===== src/rtl/store_buffer.sv =====
// Posted-write store buffer for the MEM stage.
// Stores are queued in a circular FIFO and drained in order whenever the
// shared memory port is granted. Loads are served from the youngest matching
// buffered store, or from data_mem when nothing in the buffer matches.
module store_buffer #(
  parameter int DEPTH = 4,
  parameter int AW    = 8,
  parameter int DW    = 16
) (
  input  logic          clock,
  input  logic          reset,
  input  logic          req_valid,
  input  logic          req_we,
  input  logic [AW-1:0] req_addr,
  input  logic [DW-1:0] req_wdata,
  output logic          stall,
  output logic          ld_valid,
  output logic [DW-1:0] ld_data,
  output logic          empty,
  input  logic          d_gnt,
  output logic          d_we,
  output logic [AW-1:0] d_addr,
  output logic [DW-1:0] d_dataout,
  input  logic [DW-1:0] d_datain
);

  localparam int PW = $clog2(DEPTH);
  localparam int CW = PW + 1;

  logic [AW-1:0] addr_q [DEPTH];
  logic [DW-1:0] data_q [DEPTH];
  logic [PW-1:0] rd_ptr;
  logic [PW-1:0] wr_ptr;
  logic [CW-1:0] count;

  logic          hit;
  logic [PW-1:0] hit_idx;
  logic          is_load;
  logic          is_store;
  logic          load_miss;
  logic          pop;
  logic          full;
  logic          coalesce;
  logic          enq;
  logic          ld_done;

  // Youngest-match search: walk oldest to youngest so the last hit wins.
  always_comb begin
    // NOTE: every combinational output gets a default first so no path
    // leaves it unassigned, which would otherwise infer a latch.
    hit     = 1'b0;
    hit_idx = '0;
    for (int i = 0; i < DEPTH; i++) begin
      if (CW'(i) < count && addr_q[rd_ptr + PW'(i)] == req_addr) begin
        hit     = 1'b1;
        hit_idx = rd_ptr + PW'(i);
      end
    end
  end

  // Request classification, drain decision and stall generation.
  always_comb begin
    is_load   = req_valid & ~req_we;
    is_store  = req_valid & req_we;
    full      = (count == CW'(DEPTH));
    load_miss = is_load & ~hit;
    // A missing load owns the port this cycle; a hitting load does not.
    pop       = d_gnt & (count != '0) & ~load_miss;
    // The head being popped cannot absorb new data: it is leaving now.
    coalesce  = is_store & hit & ~(pop & (hit_idx == rd_ptr));
    enq       = is_store & ~coalesce & (~full | pop);
    ld_done   = is_load & (hit | d_gnt);
    stall     = (is_store & ~coalesce & full & ~pop) | (load_miss & ~d_gnt);
  end

  // Memory port mux: load miss first, then head drain, otherwise quiet.
  always_comb begin
    d_we      = 1'b0;
    d_addr    = '0;
    d_dataout = '0;
    if (load_miss && d_gnt) begin
      d_addr = req_addr;
    end else if (pop) begin
      d_we      = 1'b1;
      d_addr    = addr_q[rd_ptr];
      d_dataout = data_q[rd_ptr];
    end
  end

  // FIFO pointers and occupancy.
  always_ff @(posedge clock or negedge reset) begin
    // NOTE: sequential state uses non-blocking assignments so every register
    // samples pre-edge values regardless of statement order.
    if (!reset) begin
      rd_ptr <= '0;
      wr_ptr <= '0;
      count  <= '0;
    end else begin
      if (pop) rd_ptr <= rd_ptr + 1'b1;
      if (enq) wr_ptr <= wr_ptr + 1'b1;
      case ({enq, pop})
        2'b10:   count <= count + 1'b1;
        2'b01:   count <= count - 1'b1;
        default: count <= count;
      endcase
    end
  end

  // Entry storage: enqueue at the tail or overwrite a coalescing entry.
  always_ff @(posedge clock) begin
    // NOTE: the entry array has no reset; count gates every read, so stale
    // contents are never observed and the array can map onto plain flops/RAM.
    if (coalesce) data_q[hit_idx] <= req_wdata;
    if (enq) begin
      addr_q[wr_ptr] <= req_addr;
      data_q[wr_ptr] <= req_wdata;
    end
  end

  // Registered load result, one cycle after the load is accepted.
  always_ff @(posedge clock or negedge reset) begin
    if (!reset) begin
      ld_valid <= 1'b0;
      ld_data  <= '0;
    end else begin
      ld_valid <= ld_done;
      if (ld_done) ld_data <= hit ? data_q[hit_idx] : d_datain;
    end
  end

  assign empty = (count == '0);

endmodule


===== config.mk =====
export PLATFORM = ihp-sg13g2
export DESIGN_NAME = store_buffer
export DESIGN_NICKNAME = d
export VERILOG_FILES = /design/src/rtl/store_buffer.sv
export SDC_FILE = /design/constraint.sdc
export NUM_CORES = 1
export LEC_CHECK = 0
export ABC_AREA = 1
export BUFFER_PORTS_ARGS = -buffer_cell sg13g2_buf_2
export CORE_MARGIN = 24
export CORE_UTILIZATION = 40
export CTS_CLUSTER_SIZE = 5
export DETAILED_ROUTE_END_ITERATION = 10
export GPL_TIMING_DRIVEN = 1
export PLACE_DENSITY_LB_ADDON = 0.3
export SETUP_SLACK_MARGIN = 0.05
export SKIP_LAST_GASP = 1
export SYNTH_ARGS = -nofsm -noshare
export SYNTH_HDL_FRONTEND = slang
export SYNTH_SLANG_ARGS = --single-unit

===== constraint.sdc =====
create_clock -name clock -period 3.4 [get_ports clock]
set_input_delay 1.02 -clock clock [delete_from_list [all_inputs] [get_ports clock]]
set_output_delay 1.02 -clock clock [all_outputs]
set_load 0.005 [all_outputs]

==> results of run 1 <==
## layout by cell type, fill, tap and decap left out, drive strengths merged
cell / n
a21o: 1
a21oi: 84
a221oi: 16
a22oi: 16
buf: 339
dfrbpq: 120
inv: 92
nand2: 418
nand2b: 5
nand3: 163
nand4: 3
nor2: 36
nor2b: 8
nor3: 4
o21ai: 87
tiehi: 96
xnor2: 20
xor2: 2
## layer usage
layer	vias to the layer above	global-route usage	wire length (um)
Metal3	300	0.1302	15810
Metal4	2	0	1848
Metal1	4476	-	-
Metal5	-	0	9
Metal2	4007	0.2105	19760
## report_power, final
| part | internal, mW | switching (mW) |
|---|---|---|
| Clock | 1.40 | 0.564 |
| Combinational | 1.36 | 1.87 |
| Sequential | 2.75 | 0.346 |
## worst reg2reg max path, delay by kind of cell (launching register included)
kind | cells | stage delay (ns)
flip-flops | 1 | 0.27
AO/OA/AOI/OAI | 4 | 0.38
buffers and inverters | 28 | 2.26
AND/OR/NAND/NOR | 2 | 0.32
## cell type report
class	instances	area [um^2]
tie cells	96	696.7
inverters	84	500.8
flip-flops and latches	120	5880
clock buffers	49	1504
multi-input cells	863	7521
repair buffers	290	2859
clock inverters	8	43.55
fillers	2143	17190
## sequential cells by signal, indices dropped and copies added, names as in the netlist
signal	cells
rd_ptr	2
ld_valid	1
data_q	64
wr_ptr	2
count	3
addr_q	32
ld_data	16
## cells by family (layout without fill, tap and decap cells)
family                 Yosys count  after routing  share of synthesized area
AO/OA/AOI/OAI                  204            204                     0.1342
other                            1             96                  0.0004931
buffers and inverters          168            431                    0.09861
AND/OR/NAND/NOR                637            637                     0.3456
flip-flops                     120            120                     0.3994
XOR/XNOR                        22             22                    0.02169
## timing repair
| item | 4_1_cts | 5_1_grt |
|---|---|---|
| gates resized for setup | 37 | 70 |
| hold endpoints to repair | 0 | 0 |
| pin swaps | 22 | 38 |
| setup endpoints to repair | 26 | 26 |
| setup buffers | 7 | 42 |
## stage by stage
step           power, mW  setup slack, ns  setup TNS (ns)  instances    util
2_1_floorplan      5.032           0.1349               0       1247       -
3_3_place_gp       5.760         -0.02830        -0.07388       1406  0.4565
3_5_place_dp       5.815         -0.04929         -0.2711       1406  0.4565
4_1_cts            7.880          0.05430               0       1470  0.5055
5_1_grt            8.785          -0.2480          -16.03       1510  0.5251
6_report           8.284          0.03761               0       1510  0.5251
## final timing paths
check,start,endpoint,slack [ns],cells past startpoint
worst min register to register,ld_data[9],ld_data[9],0.30,2
max in group asynchronous,reset,count[2],1.99,3
min in group asynchronous,reset,ld_data[8],0.90,1
worst min-delay path,ld_data[9],ld_data[9],0.30,2
worst max register to register,rd_ptr[0],ld_data[5],0.05,34
worst max-delay path,req_addr[7],d_dataout[9],0.04,14
==> metrics, run 1 <==
CTS tree=built; Max Fclk=297.4 MHz; Total Wirelength=37420 um; post-synth cell types=27; Initial Util=0.4067; Synth top cells by count=386 x nand2_1, 163 x nand3_1, 120 x dfrbpq_1; CTS sink cnt=120; DP HPWL=29020 um; CTS root buffer=buf_8; GRT overflow=0; RD Place Congestion=0.4904; PwrDens=435.9 mW/mm^2; worst hold slack=0.2953 ns; Crit Path Max Fanout=8; final hold violation count=0; Ys Warns=1; CP Launch Type=input port; Post-CTS Hold Buffers=0; Tot GR Track Use=0.08310; fin. max-slew vios=0; Critical Path RT=2.38 ns; max-fanout violation count=1; Hold Path Class=reg -> reg; Avg Inst Size Synth=12.78 um^2; Die W=239.8 um; Slew headroom=0.8699; antenna violations before repair=0; WP data arrival=2.34 ns; cell family with the largest share of critical-path delay=simple AND/OR/NAND/NOR gates; DRC=0; Core Region=0.03620 mm^2; worst-margin pin slew=0.3261 ns; post-synth top area share=0.3994; failing checks=fanout limit; DIE AREA=0.05752 mm^2; DRT Pass-1 Iters=5; H-tree depth=5; CTS buffer count=49; via/cell ratio=5.818; final non-filler cell area=0.01901 mm^2; synthesized instance count=1152; count leader, synth=nand2_1; crit path cell chain=buf_8 > inv_4 > buf_8 > nand2_1 > nand3_1 > nand2b_2 > nor2_2 > nor2_2 > nand3_1 > nand3_1 > buf_2 > buf_8 > a221oi_1 > buf_2; ys flop type=dfrbpq_1; CP Capture Type=output pin; fin crit share=0.9889; top cells by area, synth=dfrbpq_1 40%, nand2_1 19%, nand3_1 10%; Worst VDD drop=13660 uV; CP max stage cell=nand2b_2; # diodes=0; Initial DRC Count=555; RSZ-0062 raised after global routing=yes; Syn-to-layout area delta=29.11%; share of cells above drive strength 1=0.1834; die height=239.8 um; final net count=1549; Final setup viols=0; max-cap violations=0; cell row count=50; clk buf depth=3; WL/cell=24.78 um; number of synthesized register bits=120; num ports=89; vias in the first global route=8348; cell taking the most area after synthesis=dfrbpq_1; Tmin final=3.362 ns; antenna viol nets, final=0; critical path class=in -> out; Worst Path Buf+Inv=6; IO Port Bufs=88; Leakage=1186 nW; Well Taps=0; Placement Cell Area=0.01653 mm^2; global-route wire length before repair=55650 um; crit-path max cell delay=0.15 ns; Setup Skew=0.01471 ns; Seq/Total Area, Yosys=0.3994; worst skew pair latency=0.37 ns; status=finished, violations left; via count=8785; largest net degree at the start of global routing=17; Syn Std Cell Area=0.01472 mm^2; clk slew on worst S/H paths=0.02 ns
No activity file was read; power rests on OpenSTA's default activity.
==> inputs of run 2 (changes only) <==
RECOVER_POWER = 25   (was not set)
SKIP_CTS_REPAIR_TIMING = 1   (was not set)
==> run 2 against run 1 <==
  * The flow still finishes with violations (fanout limit)
  * Die area did not move
  * Sequential cell count is the same
  * Highest routed layer unchanged
  * Cell count unchanged
  * Non-clock buffer count unchanged
  * Critical endpoint unchanged
==> metrics, run 2 (same netlist as run 1, synthesis figures left out) <==
CTS buffer count=49; Critical Path RT=2.38 ns; CP Launch Type=input port; Leakage=1181 nW; worst-margin pin slew=0.3279 ns; CTS tree=built; Well Taps=0; Core Region=0.03620 mm^2; biggest regs=data_q x64, addr_q x32, ld_data x16; worst skew pair latency=0.37 ns; Max Fclk=294.6 MHz; RSZ-0062 raised after global routing=yes; Initial DRC Count=589; antenna viol nets, final=0; Worst VDD drop=10020 uV; cell row count=50; CTS root buffer=buf_8; crit path cell chain=buf_16 > buf_8 > nand3_1 > nand2_1 > nor2_2 > nand3_1 > nor2_2 > nor2_2 > nand3_1 > nand3_1 > buf_2 > buf_8 > a221oi_1 > buf_2; # diodes=0; DIE AREA=0.05752 mm^2; share of cells above drive strength 1=0.1815; Crit Path Max Fanout=8; num ports=89; final net count=1549; Slew headroom=0.8692; CTS sink cnt=120; max-cap violations=0; DP HPWL=29020 um; final hold violation count=0; DRC=0; Hold Path Class=reg -> reg; Metal4 routed WL=1964 um; worst hold slack=0.2933 ns; Most flops, register=data_q; routed length on Metal3=15890 um; GRT overflow=0; crit-path max cell delay=0.15 ns; WP data arrival=2.37 ns; fin. max-slew vios=0; status=finished, violations left; Die W=239.8 um; fin crit share=0.9983; wire length on Metal2=19800 um; clk buf depth=3; largest net degree at the start of global routing=17; Tot GR Track Use=0.08274; H-tree depth=5; Total Wirelength=37660 um; CP Capture Type=output pin; commonest non-fill, non-tap cell in the layout=nand2_1; RD Place Congestion=0.4904; Syn-to-layout area delta=29.64%; post-layout power=8.291 mW; failing checks=fanout limit; WL/cell=24.94 um; final setup TNS=0 ns; PwrDens=434.5 mW/mm^2; vias in the first global route=8327; critical path class=in -> out; Initial Util=0.4067; die height=239.8 um; Crit path top cell by count=nand3_1; CP max stage cell=a221oi_1; IO Port Bufs=88; max-fanout violation count=1; Tmin final=3.394 ns; Final setup viols=0; antenna violations before repair=0; Setup Skew=0.01456 ns; global-route wire length before repair=55350 um; via/cell ratio=5.854; max reg flops=64; via count=8839; DRT Pass-1 Iters=8; clk slew on worst S/H paths=0.02 ns; most frequent cells in the layout=354 x nand2_1, 164 x buf_1, 163 x nand3_1
[run 2: critical path: cells and delay by family]
family	cells	cell delay, ns
buf+inv	5	0.51
compound gates	1	0.15
simple gates	8	0.70
[run 2: worst paths after layout]
| kind | start | end | slack (ns) | depth (start not counted) |
|---|---|---|---|---|
| max in group asynchronous | reset | count[2] | 1.90 | 3 |
| worst max register to register | rd_ptr[0] | ld_data[14] | 0.02 | 35 |
| min in group asynchronous | reset | ld_data[8] | 0.99 | 1 |
| worst max-delay path | req_addr[1] | d_dataout[9] | 0.006 | 14 |
| worst min-delay path | ld_data[9] | ld_data[9] | 0.29 | 2 |
| worst min register to register | ld_data[9] | ld_data[9] | 0.29 | 2 |
[run 2: layout make-up]
class | count | area (um^2)
multi-input cells | 863 | 7577
tie cells | 96 | 696.7
repair buffers | 290 | 2876
clock inverters | 8 | 43.55
fillers | 2158 | 17110
clock buffers | 49 | 1504
inverters | 84 | 506.2
flip-flops and latches | 120 | 5880
[run 2: routing by layer]
metal	vias to the layer above	GRT usage	part of all wire
Metal2	4062	0.2086	0.53
Metal1	4476	-	-
Metal4	2	0	0.052
Metal5	-	0	0.00024
Metal3	299	0.1305	0.42
[run 2: metrics by stage]
stage               worst slack, ns  cell area, um^2  std cells  utilization
floorplan                    0.1349            15410       1247            -
global placement           -0.02830            16530       1406       0.4565
detailed placement         -0.04929            16530       1406       0.4565
CTS                         -0.1519            18070       1463       0.4993
global route                -0.2377            19080       1510       0.5272
finish                     0.005916            19080       1510       0.5272
[run 2: power breakdown]
group | switching, mW | internal, mW
logic | 1.89 | 1.35
registers | 0.342 | 2.75
clock network | 0.563 | 1.40
==> inputs of run 3 (changes only) <==
CORE_UTILIZATION = 60   (was 40)
==> run 3 against run 2 <==
  * The run ends with fanout limit, setup timing unresolved
  * Sequential share of layout area up 0.93 points
  * Hold slack worse by 0.0011 ns
  * Via count up 0.21%
  * Sequential power about the same
  * Cell count down 3.2%
  * Sequential cell count unchanged
  * Non-clock buffer count down 48
  * Utilization up 26 points
  * Critical path depth up 4
  * Clock power about the same
  * Global-route usage up 2.7 points
  * Register-to-register slack better by 0.36 ns
  * Largest cell class unchanged
==> metrics, run 3 (same netlist as run 1, synthesis figures left out) <==
status=finished, violations left; failing checks=fanout limit, setup timing; CTS sink cnt=120; worst slack at placement=-0.05619 ns; max-cap violations=0; commonest non-fill, non-tap cell in the layout=nand2_1; Placement Cell Area=0.01626 mm^2; placed cells=1380; Setup Skew=0.003901 ns; Initial Util=0.6222; RSZ-0062 raised after global routing=yes; Metal4 routed WL=2706 um; num ports=89; WL/cell=24.63 um; DIE AREA=0.04187 mm^2; Hold Path Class=reg -> reg; Initial DRC Count=675; Final setup viols=7; vias in the first global route=8221; wire length on Metal2=17070 um; worst reg2reg path depth=25; biggest regs=data_q x64, addr_q x32, ld_data x16; worst-margin pin slew=0.4069 ns; PwrDens=438.9 mW/mm^2; DRT Pass-1 Iters=5; routed length on Metal3=16200 um; post-layout power=8.133 mW; Worst VDD drop=6700 uV; via count=8858; Finished Layout Cells=1462; antenna viol nets, final=0; WP data arrival=2.44 ns; Tmin final=3.464 ns; Reg2Reg Launch Point=rd_ptr[0]; share of cells above drive strength 1=0.1737; Tot GR Track Use=0.1098; final setup TNS=-0.1761 ns; RD Place Congestion=0.5601; cell row count=40; Core Region=0.02366 mm^2; die height=204.6 um; max-fanout violation count=1; worst reg2reg path endpoint=data_q[0][15]; antenna violations before repair=0; final hold violation count=0; DP HPWL=26640 um; Leakage=458.9 nW; # diodes=0; critical path class=reg -> out; Most flops, register=data_q; H-tree depth=5; Total Wirelength=36010 um; Hold Crit Start=ld_data[14]; clk slew on worst S/H paths=0.02 ns; CP Capture Type=output pin; Die W=204.6 um; GRT overflow=0; Well Taps=0; Crit Path Max Fanout=8; max reg flops=64; CTS tree=built; final worst slack=-0.06356 ns; Hold Path Sink=ld_data[14]; Slew headroom=0.8377; CTS buffer count=49; Hold Path Stages=2; R2R Setup Slk=0.38 ns; Syn-to-layout area delta=25.90%; via/cell ratio=6.059; DRC=0; global-route wire length before repair=53970 um; largest net degree at the start of global routing=17; final non-filler cell area=0.01853 mm^2; CP Launch Type=flop; clk buf depth=3; Critical Path RT=2.38 ns; final net count=1501; worst skew pair latency=0.37 ns; Max Fclk=288.7 MHz; fin. max-slew vios=0; CTS root buffer=buf_8; fin crit share=1.019; most frequent cells in the layout=358 x nand2_1, 163 x nand3_1, 132 x buf_1; IO Port Bufs=88
## run 3: changes by cell type in the layout (fill, tap and decap cells not counted), sizes merged
cell / previous run / this run
buf: 339 / 291
## run 3: worst max-delay path by stage
stage / cells past startpoint / slack, ns / startpoint / to
2_1_floorplan: 16 / 0.13 / req_addr[2] / stall
3_3_place_gp: 14 / -0.008 / req_addr[7] / d_dataout[13]
3_5_place_dp: 14 / -0.06 / req_addr[7] / d_dataout[6]
4_1_cts: 19 / -0.16 / rd_ptr[0] / d_dataout[6]
5_1_grt: 18 / -0.22 / rd_ptr[0] / d_addr[6]
6_report: 18 / -0.06 / rd_ptr[0] / d_dataout[8]
## run 3: power breakdown
group          switching [mW]  internal, mW
clock                   0.566          1.40
combinational            1.85          1.22
sequential              0.350          2.75
## run 3: per-layer routing
| layer | track usage | share of wire |
|---|---|---|
| Metal5 | 0 | 0.0010 |
| Metal4 | 0.004617 | 0.075 |
| Metal3 | 0.1808 | 0.45 |
| Metal2 | 0.2626 | 0.47 |
## run 3: through the flow
step                        util  hold WS (ns)
after floorplan                -        0.2713
after global placement    0.6872        0.2863
after detailed placement  0.6872        0.2912
after CTS                 0.7526        0.2994
after global routing      0.7833        0.3158
final                     0.7833        0.2922
## run 3: cell type report
cell class / instances / area, um^2
multi-input combinational: 863 / 7557
sequential: 120 / 5882
fill: 1027 / 5127
timing repair buffer: 242 / 2341
clock buffer: 49 / 1504
tie: 96 / 696.7
inverter: 84 / 508.0
clock inverter: 8 / 43.55
## run 3: worst max-delay path: stages, from the launching register on
cell	delay, ns
dfrbpq_2	0.22
buf_1	0.10
xor2_1	0.18
buf_8	0.13
buf_8	0.08
nand2_2	0.05
nand2_2	0.04
xnor2_1	0.10
nor2_1	0.08
nand3_1	0.14
nor2_2	0.11
nor2_2	0.06
nand3_1	0.05
nand3_1	0.12
buf_2	0.12
buf_8	0.09
buf_1	0.07
a221oi_1	0.17
buf_2	0.15
